File: src/rtl/dac_cfg_pkg.sv
// Shared types and constants for the DAC tuning-word configuration sequencer.
package dac_cfg_pkg;

  localparam int NIB_W = 4;

  localparam logic [NIB_W-1:0] COMMIT_KEY = 4'hA;
  localparam logic [NIB_W-1:0] CLEAR_KEY  = 4'h0;

  typedef enum logic {
    IDLE  = 1'b0,
    OFFER = 1'b1
  } cfg_state_t;

  typedef struct packed {
    logic [NIB_W-1:0] addr;
    logic [NIB_W-1:0] data;
  } cfg_pair_t;

endpackage

File: src/rtl/cfg_stable_detect.sv
// Turns the strobeless adapter addr/data pair into a one-cycle write pulse once
// a new pair has been held stable long enough. The reset pair {0,0} is treated
// as already written, so only a change on the inputs can produce a write.
module cfg_stable_detect
  import dac_cfg_pkg::*;
#(
  parameter int STABLE_CYCLES = 4
) (
  input  logic             aclk,
  input  logic             rst,
  input  logic [NIB_W-1:0] addr_i,
  input  logic [NIB_W-1:0] data_i,
  output logic [NIB_W-1:0] addr_o,
  output logic [NIB_W-1:0] data_o,
  output logic             wr_pulse_o
);

  localparam int               CNT_W   = $clog2(STABLE_CYCLES + 1);
  localparam logic [CNT_W-1:0] CNT_SAT = CNT_W'(STABLE_CYCLES);
  localparam logic [CNT_W-1:0] CNT_ARM = CNT_W'(STABLE_CYCLES - 1);

  cfg_pair_t        pair_q;
  cfg_pair_t        prev_q;
  logic [CNT_W-1:0] cnt_q;
  logic [CNT_W-1:0] cnt_d;
  logic             same;

  assign same = (pair_q == prev_q);

  // Stability counter: restart on any change, otherwise count up and saturate.
  always_comb begin
    cnt_d = cnt_q;
    if (!same) begin
      cnt_d = '0;
    end else if (cnt_q != CNT_SAT) begin
      cnt_d = cnt_q + CNT_W'(1);
    end
  end

  // Input pair register, its one-cycle history and the counter.
  always_ff @(posedge aclk) begin
    if (rst) begin
      pair_q <= '0;
      prev_q <= '0;
      cnt_q  <= CNT_SAT;
    end else begin
      pair_q <= cfg_pair_t'({addr_i, data_i});
      prev_q <= pair_q;
      cnt_q  <= cnt_d;
    end
  end

  assign wr_pulse_o = same && (cnt_q == CNT_ARM);
  assign addr_o     = pair_q.addr;
  assign data_o     = pair_q.data;

endmodule

File: src/rtl/dac_cfg_sequencer.sv
// Collects tuning-word nibbles from the JTAG adapter into a shadow bank and
// offers the committed word to the MASH 1-1 modulator over valid/ready.
// Optional build macro DAC_CFG_STATUS_EN adds the commit_count status port.
//
//   state | meaning
//   IDLE  | no word offered; a commit or pending request loads the shadow bank
//   OFFER | m_tune_data/m_tune_valid held until the modulator takes the word
module dac_cfg_sequencer
  import dac_cfg_pkg::*;
#(
  parameter int               NIB_COUNT     = 6,
  parameter int               STABLE_CYCLES = 4,
  parameter logic [NIB_W-1:0] COMMIT_ADDR   = 4'hF
) (
`ifdef DAC_CFG_STATUS_EN
  output logic [7:0]             commit_count,
`endif
  input  logic                   aclk,
  input  logic                   rst,
  input  logic [NIB_W-1:0]       cfg_addr,
  input  logic [NIB_W-1:0]       cfg_data,
  output logic [NIB_W*NIB_COUNT-1:0] m_tune_data,
  output logic                   m_tune_valid,
  input  logic                   m_tune_ready,
  output logic                   busy,
  output logic                   err_addr
);

  localparam int               TW        = NIB_W * NIB_COUNT;
  localparam logic [NIB_W-1:0] NIB_LIMIT = NIB_W'(NIB_COUNT);

  logic [NIB_W-1:0] wr_addr;
  logic [NIB_W-1:0] wr_data;
  logic             wr_pulse;

  cfg_stable_detect #(
    .STABLE_CYCLES(STABLE_CYCLES)
  ) u_stable (
    .aclk      (aclk),
    .rst       (rst),
    .addr_i    (cfg_addr),
    .data_i    (cfg_data),
    .addr_o    (wr_addr),
    .data_o    (wr_data),
    .wr_pulse_o(wr_pulse)
  );

  logic [NIB_COUNT-1:0][NIB_W-1:0] shadow_q;
  logic [NIB_COUNT-1:0][NIB_W-1:0] shadow_d;
  logic                            err_q;
  logic                            err_d;
  logic                            commit_req;

  // Write decode: shadow nibbles, commit/clear keys, unmapped-address flag.
  always_comb begin
    shadow_d   = shadow_q;
    err_d      = err_q;
    commit_req = 1'b0;
    if (wr_pulse) begin
      if (wr_addr < NIB_LIMIT) begin
        for (int i = 0; i < NIB_COUNT; i++) begin
          if (wr_addr == NIB_W'(i)) shadow_d[i] = wr_data;
        end
      end else if (wr_addr == COMMIT_ADDR) begin
        if (wr_data == COMMIT_KEY) begin
          commit_req = 1'b1;
        end else if (wr_data == CLEAR_KEY) begin
          err_d = 1'b0;
        end
      end else begin
        err_d = 1'b1;
      end
    end
  end

  // Shadow bank and sticky error flag.
  always_ff @(posedge aclk) begin
    if (rst) begin
      shadow_q <= '0;
      err_q    <= 1'b0;
    end else begin
      shadow_q <= shadow_d;
      err_q    <= err_d;
    end
  end

  cfg_state_t    state_q;
  cfg_state_t    state_d;
  logic          pending_q;
  logic          pending_d;
  logic          load;
  logic [TW-1:0] word_q;

  // State register with the offered word and the single pending commit.
  always_ff @(posedge aclk) begin
    if (rst) begin
      state_q   <= IDLE;
      pending_q <= 1'b0;
      word_q    <= '0;
    end else begin
      state_q   <= state_d;
      pending_q <= pending_d;
      if (load) word_q <= shadow_q;
    end
  end

  // Next state: a commit seen mid-offer is remembered once and replayed from IDLE.
  always_comb begin
    state_d   = state_q;
    pending_d = pending_q;
    load      = 1'b0;
    case (state_q)
      IDLE: begin
        if (commit_req || pending_q) begin
          load      = 1'b1;
          pending_d = 1'b0;
          state_d   = OFFER;
        end
      end
      OFFER: begin
        if (commit_req) pending_d = 1'b1;
        if (m_tune_ready) state_d = IDLE;
      end
      default: state_d = IDLE;
    endcase
  end

  // Outputs depend on registered state only, never on ready.
  always_comb begin
    m_tune_valid = (state_q == OFFER);
    busy         = (state_q == OFFER) || pending_q;
  end

  assign m_tune_data = word_q;
  assign err_addr    = err_q;

`ifdef DAC_CFG_STATUS_EN
  logic [7:0] count_q;

  // Completed handshakes, wrapping at 256.
  always_ff @(posedge aclk) begin
    if (rst) begin
      count_q <= 8'd0;
    end else if ((state_q == OFFER) && m_tune_ready) begin
      count_q <= count_q + 8'd1;
    end
  end

  assign commit_count = count_q;
`endif

endmodule

File: config.mk
export PLATFORM = ihp-sg13g2
export DESIGN_NAME = dac_cfg_sequencer
export DESIGN_NICKNAME = d
export VERILOG_FILES = /design/src/rtl/dac_cfg_pkg.sv /design/src/rtl/cfg_stable_detect.sv /design/src/rtl/dac_cfg_sequencer.sv
export SDC_FILE = /design/constraint.sdc
export NUM_CORES = 1
export LEC_CHECK = 0
export BUFFER_PORTS_ARGS = -buffer_cell sg13g2_buf_4
export CAP_MARGIN = 20
export CORE_MARGIN = 24
export CORE_UTILIZATION = 39
export CTS_BUF_LIST = sg13g2_buf_16
export DETAILED_ROUTE_END_ITERATION = 10
export PLACE_DENSITY = 0.55
export SYNTH_ARGS = -nofsm -noshare
export SYNTH_HDL_FRONTEND = slang
export SYNTH_SLANG_ARGS = --single-unit
File: constraint.sdc
create_clock -name aclk -period 3.7 [get_ports aclk]
set_input_delay 0.185 -clock aclk [delete_from_list [all_inputs] [get_ports aclk]]
set_output_delay 0.185 -clock aclk [all_outputs]
set_load 0.02 [all_outputs]
==> qor.yml, run 1 <==
cts:
  htreeDepth: 4
  clk_pin_slew_worst_paths_ns: 0.02
  root_buffer: "buf_16"
  numCtsBuffers: 17
  clkLatencyLatePin_ns: 0.22
  cts_sinks: 70
  clock_path_buffers: 2
  cts_tree: "done"
  cts_hold_buf: 0
  post-cts-setup-buffer-count: 0
  cts_resized: 0
global_routing:
  grt_pass1_vias: 2281
  grt_antenna_before_repair: 0
  gr-total-overflow: 0
  grt_pass1_wl_um: 14360
  grt.total_usage_pct: 4.419
  grt_max_degree: 17
sta:
  layout_min_cycle_time_ns: 1.744
  hold_viol: 0
  fmax_ghz: 0.5735
  relSlewSlack_pct: 84.00
  finalSetupViolCount: 0
  drv_fanout: 1
  tightestPinTransition_ns: 0.4013
  slew_viol_final: 0
  tns_ns: 0
  fin_crit_sh_pct: 47.12
  rsz0062_at_grt: "no"
  whs_ns: 0.1250
  finalClockSkew_ns: 0.01446
  layout_setup_ws_ns: 1.956
flow_run:
  maxCapViolCount: 0
setup_path:
  cp_top_family: "simple AND/OR/NAND/NOR gates"
  worstPathCellList: "nand3b_1 -> nor3_1 -> nand4_1 -> a21o_1 -> buf_1 -> mux2_1"
  worstSetupPathType: "reg2reg"
  cp_max_fo: 8
  cp_num_buf_inv: 1
  critPathArrivalTime_ns: 1.84
  worstPathRequired_ns: 3.80
  start_kind: "flop"
  startpoint: "u_stable.cnt_q[0]$_SDFFE_PP0P_"
  rr_startpoint: "u_stable.cnt_q[0]$_SDFFE_PP0P_"
  cp-end-kind: "flop"
  cp_slowest_stage_delay_ns: 0.29
  slowest_stage: "a21o_1"
logic_synthesis:
  seq_area_frac_synth_pct: 57.29
  yosys.area_share.simple_pct: 19.49
  synth_comb_area_leader: "simple AND/OR/NAND/NOR gates"
  yosys_warnings: 1
  synthCells: 282
  synth_area_um2: 5986
  synth_ff_type: "dfrbpq_1"
  synth_mux_area_share_pct: 14.67
  synth_compound_area_share_pct: 1.273
  synth.lib_cells_used.distinct: 27
  synth-seq-cells: 70
  yosys.area_share.xor_xnor_pct: 2.182
  avgSynthCellArea_um2: 21.23
route:
  drcViolationCount: 0
  ant_nets: 0
  drt_iter0_drc: 89
  routed_via_density: 4.929
  detail_route.first_pass.iterations: 4
  avgRoutedWirePerCell_um: 21.23
  vias: 2070
  drt_wl_total_um: 8918
placement:
  io_buffers: 37
  post_dp_cell_area_um2: 6916
  hpwlAfterDp_um: 6698
  dp_slack_ns: 1.944
  gp_congestion: 0.4634
floorplanning:
  fp.dieH_um: 171.9
  start_util_pct: 39.96
  io_pins: 38
  nWellTaps: 0
  coreArea_um2: 14980
  die_w_um: 171.9
  die-area_um2: 29540
  rows: 32
run_status:
  status: "complete, but fails checks"
  violations: "max-fanout violations"
power:
  leakage_nw: 502.6
  power.density_nw_per_um2: 261.7
  max-vdd-ir-drop_mv: 1.792
layout:
  drive_above_1_share_pct: 14.29
  diodes: 0
  stdcell_area_um2: 7742
  nets: 423
  syn2layout_area_growth_pct: 29.34
  postLayoutCoreUtil_pct: 51.68
hold_path:
  hold_path_startpoint: "cfg_addr[0]"
  hold_path.class: "in2reg"
state kept, by name, indices dropped and copies added, names as in the netlist:
register and cells:
m_tune_data 24, u_stable.data_o 4, u_stable.addr_o 4, m_tune_valid 1, u_stable.prev_q 8, u_stable.cnt_q 3
err_addr 1, shadow_q 24, pending_q 1
worst paths after layout:
check | end | slack, ns | cells after the start
max | m_tune_data[15]$_SDFFE_PP0P_ | 1.96 | 6
min | u_stable.addr_o[0]$_SDFF_PP0_ | 0.13 | 2
max reg2reg | m_tune_data[15]$_SDFFE_PP0P_ | 1.96 | 6
min reg2reg | u_stable.prev_q[5]$_SDFF_PP0_ | 0.27 | 1
through the flow:
stage | power, W | std cells
after global placement | 0.001095 | 393
after global routing | 0.002083 | 420
final | 0.002026 | 420
after floorplan | 0.001082 | 351
after CTS | 0.002041 | 420
after detailed placement | 0.001096 | 393
worst reg2reg max path, stage delays in order, from the launching register on:
cell and delay, ns:
dfrbpq_1 0.21, nand3b_1 0.23, nor3_1 0.26, nand4_1 0.24, a21o_1 0.29, buf_1 0.23
mux2_1 0.17
report_power, final:
| group | switching, W | internal [W] |
|---|---|---|
| registers | 0.00000402 | 0.00103 |
| logic | 0.0000319 | 0.0000182 |
| clock network | 0.000267 | 0.000669 |
cell usage after synthesis (3+ instances only):
library cell  instances  area, um2
a21oi_1               3      27.22
buf_1                12      87.09
buf_8                 4      94.35
dfrbpq_1             70       3429
inv_1                 3      16.33
mux2_1               44      798.3
mux2_2                4      79.83
nand2_1               4      29.03
nand2b_1              3      27.22
nand4_1               8      87.09
nor2_1                3      21.77
nor2b_1              88      798.3
nor3_1                6      54.43
nor4_1                5      54.43
xor2_1                8      116.1
layer usage:
layer	track usage, %	wire length, um	up-vias
Metal5	0	0	-
Metal4	0	36	0
Metal3	7.288	4061	9
Metal2	10.77	4821	865
Metal1	-	-	1196
cell families (layout without fill, tap and decap cells):
kind of cell	count (synthesis)	in the layout
multiplexers	48	48
AND/OR/NAND/NOR	125	125
XOR/XNOR	9	9
other	1	70
AO/OA/AOI/OAI	7	7
buffers and inverters	22	91
flip-flops	70	70
area by class of cell:
cell class	count	area, um2
Fill cell	841	7238
Sequential cell	70	3429
Multi-Input combinational cell	189	2252
Clock buffer	17	771.1
Timing Repair Buffer	61	711.2
Tie cell	70	508.0
Clock inverter	10	54.43
Inverter	3	16.33
placed cells by master, fill, tap and decap left out, types with 3 or more instances in the layout:
master	n
buf_4	37
nand4_1	8
nand2b_1	3
mux2_2	4
dfrbpq_1	70
mux2_1	44
tiehi	70
buf_16	17
nor2b_1	88
inv_1	13
nor4_1	5
nor2_1	3
nor3_1	6
a21oi_1	3
xor2_1	8
buf_1	24
nand2_1	4
(Power assumes the default switching activity.)
==> run 2, diff against run 1 <==
- ABC_AREA: default -> 1
- PLACE_DENSITY: 0.55 -> 0.57
- clock period: 3.7 -> 1.4 ns (I/O delays scaled with it)
==> run 2 against run 1 <==
Compared with the run above: the flow still finishes with violations (max-fanout violations); first-iteration DRC count shrank 10%; count of clock-buffer cells in the layout is the same; worst hold slack lost 0.11 ns; synthesized cell count grew 33%; global-route usage grew 0.63 points; critical endpoint is now m_tune_data[21]$_SDFFE_PP0P_.
==> qor.yml, run 2 <==
run_status:
  status: "complete, but fails checks"
  violations: "max-fanout violations"
sta:
  tightestPinTransition_ns: 0.2683  # -0.1330 ns
  fmax_ghz: 0.7739  # +35%
  layout_min_cycle_time_ns: 1.292  # -0.4513 ns
  slew_viol_final: 0  # unchanged
  finalSetupViolCount: 0  # unchanged
  drv_fanout: 1  # unchanged
  hold_viol: 0  # unchanged
  finalClockSkew_ns: 0.005072  # -0.009392 ns
  fin_crit_sh_pct: 92.30  # +45 points
  relSlewSlack_pct: 89.30  # +5.3 points
  rsz0062_at_grt: "no"
power:
  power_w: 0.005377  # +170%
  power.density_nw_per_um2: 650.2  # +150%
  leakage_nw: 477.7  # -4.9%
  max-vdd-ir-drop_mv: 22.74  # +1200%
route:
  routed_via_density: 4.816  # -2.3%
  drt_wl_total_um: 10380  # +16%
  ant_nets: 0  # unchanged
  vias: 2591  # +25%
  drt_iter0_drc: 80  # -10%
  drcViolationCount: 0  # unchanged
  detail_route.first_pass.iterations: 4  # unchanged
  avgRoutedWirePerCell_um: 19.30  # -9.1%
global_routing:
  grt_pass1_wl_um: 17500  # +22%
  grt_antenna_before_repair: 0  # unchanged
  gr-total-overflow: 0  # unchanged
  grt.total_usage_pct: 5.053  # +0.63 points
  grt_max_degree: 17  # unchanged
  grt_pass1_vias: 2892  # +27%
placement:
  gp_congestion: 0.4697  # +1.4%
  io_buffers: 37  # unchanged
  post_dp_cell_area_um2: 7270  # +5.1%
  hpwlAfterDp_um: 7902  # +18%
  placed_cells: 504  # +28%
layout:
  fillers: 860  # +2.3%
  final_common_cell: "tiehi"
  syn2layout_area_growth_pct: 35.37
  final_cells: 538  # +28%
  nets: 541  # +28%
  drive_above_1_share_pct: 18.22  # +3.9 points
  diodes: 0  # unchanged
  final_cell_mix: "tiehi, dfrbpq_1, inv_1"
  stdcell_area_um2: 8270  # +6.8%
setup_path:
  worstPathCellList: "xnor2_1 -> nand2_1 -> nor2_2 -> nand4_1 -> nand2_2 -> buf_4 -> buf_2 -> nand3_1 -> nand2_1 -> nor2b_1"
  slowest_stage: "dfrbpq_1"
  cp_num_buf_inv: 2  # +1
  cp_max_fo: 8  # unchanged
  worstSetupPathType: "reg2reg"
  cp_common_cell: "nand2_1"
  cp_slowest_stage_delay_ns: 0.22  # -0.07 ns
  start_kind: "flop"
  cp-end-kind: "flop"
  cp_top_family: "simple AND/OR/NAND/NOR gates"
  startpoint: "u_stable.addr_o[0]$_SDFF_PP0_"
  critPathArrivalTime_ns: 1.39  # -0.45 ns
  rr_startpoint: "u_stable.addr_o[0]$_SDFF_PP0_"
  worstPathRequired_ns: 1.50  # -2.30 ns
logic_synthesis:
  synth_commonest_cells: "dfrbpq_1, nand2_1, nor2b_1"
  synth_most_common_cell: "dfrbpq_1"
  synth.lib_cells_used.distinct: 21  # -22%
  synthTopCellsByArea: "dfrbpq_1, nor2b_1, nand2_1"
  yosys.area.top_type: "dfrbpq_1"
  synth_area_um2: 6109  # +2.1%
  synthCells: 376  # +33%
  yosys_warnings: 1  # unchanged
  synth_top_area_share_pct: 56.13  # -1.2 points
  synth_ff_type: "dfrbpq_1"
  synth-seq-cells: 70  # unchanged
  avgSynthCellArea_um2: 16.25  # -23%
  seq_area_frac_synth_pct: 56.13  # -1.2 points
floorplanning:
  io_pins: 38  # unchanged
  die_w_um: 173.2  # +0.74%
  fp.dieH_um: 173.2  # +0.74%
  die-area_um2: 29980  # +1.5%
  coreArea_um2: 15100  # +0.78%
  rows: 32  # unchanged
  nWellTaps: 0  # unchanged
  start_util_pct: 40.47  # +0.51 points
cts:
  clkLatencyLatePin_ns: 0.21  # about the same
  numCtsBuffers: 17  # unchanged
  cts_sinks: 70  # unchanged
  htreeDepth: 4  # unchanged
  clk_pin_slew_worst_paths_ns: 0.02  # about the same
  cts_tree: "done"
  root_buffer: "buf_16"
  clock_path_buffers: 2  # unchanged
hold_path:
  hold_path.class: "in2reg"
  hold_path_startpoint: "cfg_data[3]"
flow_run:
  maxCapViolCount: 0  # unchanged
==> run 2: area by class of cell <==
class	instances	area [um2]	area share, %
clock inverter	10	54.43	0.6582
tie	70	508.0	6.143
inverter	40	219.5	2.655
sequential	70	3436	41.55
multi-input combinational	248	2286	27.64
timing repair buffer	83	994.3	12.02
clock buffer	17	771.1	9.324
==> run 2: kinds of logic (layout without fill, tap and decap cells) <==
kind of cell	after synthesis	in the layout	share of synthesized area (%)
buf+inv	57	150	6.504
other cells	1	70	0.1188
xor+xnor	9	9	2.138
simple gates	226	226	33.17
compound gates	13	13	1.931
flops	70	70	56.13
==> run 2: where the power goes <==
| group | switching (W) | total, W | internal [W] |
|---|---|---|---|
| clock network | 0.000714 | 0.00248 | 0.00177 |
| registers | 0.0000127 | 0.00275 | 0.00274 |
| logic | 0.0000870 | 0.000144 | 0.0000574 |
| total | 0.000814 | 0.00538 | 0.00456 |
==> run 2: worst register-to-register path, stage by stage (launching register included) <==
cell      delay, ns
dfrbpq_1       0.22
xnor2_1        0.12
nand2_1        0.08
nor2_2         0.11
nand4_1        0.17
nand2_2        0.07
buf_4          0.12
buf_2          0.13
nand3_1        0.09
nand2_1        0.05
nor2b_1        0.03
==> run 2: through the flow <==
step | setup TNS (ns) | hold WS (ns) | setup slack (ns) | util [%]
floorplan | 0 | 0.1601 | 0.1733 | -
global placement | 0 | 0.2229 | 0.03164 | 48.16
detailed placement | -0.02970 | 0.2246 | -0.01805 | 48.16
CTS | 0 | 0.002372 | 0.02325 | 54.29
global route | 0 | 0.005466 | 0.01658 | 54.78
finish | 0 | 0.01499 | 0.1078 | 54.78
==> run 2: repair_timing <==
item | 4_1_cts | 5_1_grt
hold endpoints to repair | 6 | 0
resized for setup | 1 | 13
hold buffers | 6 | 0
pin swaps | 0 | 2
setup buffers | 0 | 1
endpoints found under the setup margin | 2 | 45
==> run 2: final timing paths <==
| path | slack (ns) | depth (start not counted) | end |
|---|---|---|---|
| setup / recovery | 0.11 | 10 | m_tune_data[21]$_SDFFE_PP0P_ |
| hold / removal | 0.01 | 2 | u_stable.data_o[3]$_SDFF_PP0_ |
| setup reg to reg | 0.11 | 10 | m_tune_data[21]$_SDFFE_PP0P_ |
| hold reg to reg | 0.27 | 1 | u_stable.cnt_q[0]$_SDFFE_PP0P_ |
==> run 2: per-layer routing <==
| metal | vias up | wire length (um) | GRT usage, % |
|---|---|---|---|
| Metal1 | 1487 | - | - |
| Metal2 | 1074 | 5566 | 12.46 |
| Metal3 | 30 | 4634 | 8.197 |
| Metal4 | 0 | 183 | 0 |
| Metal5 | - | 0 | 0 |
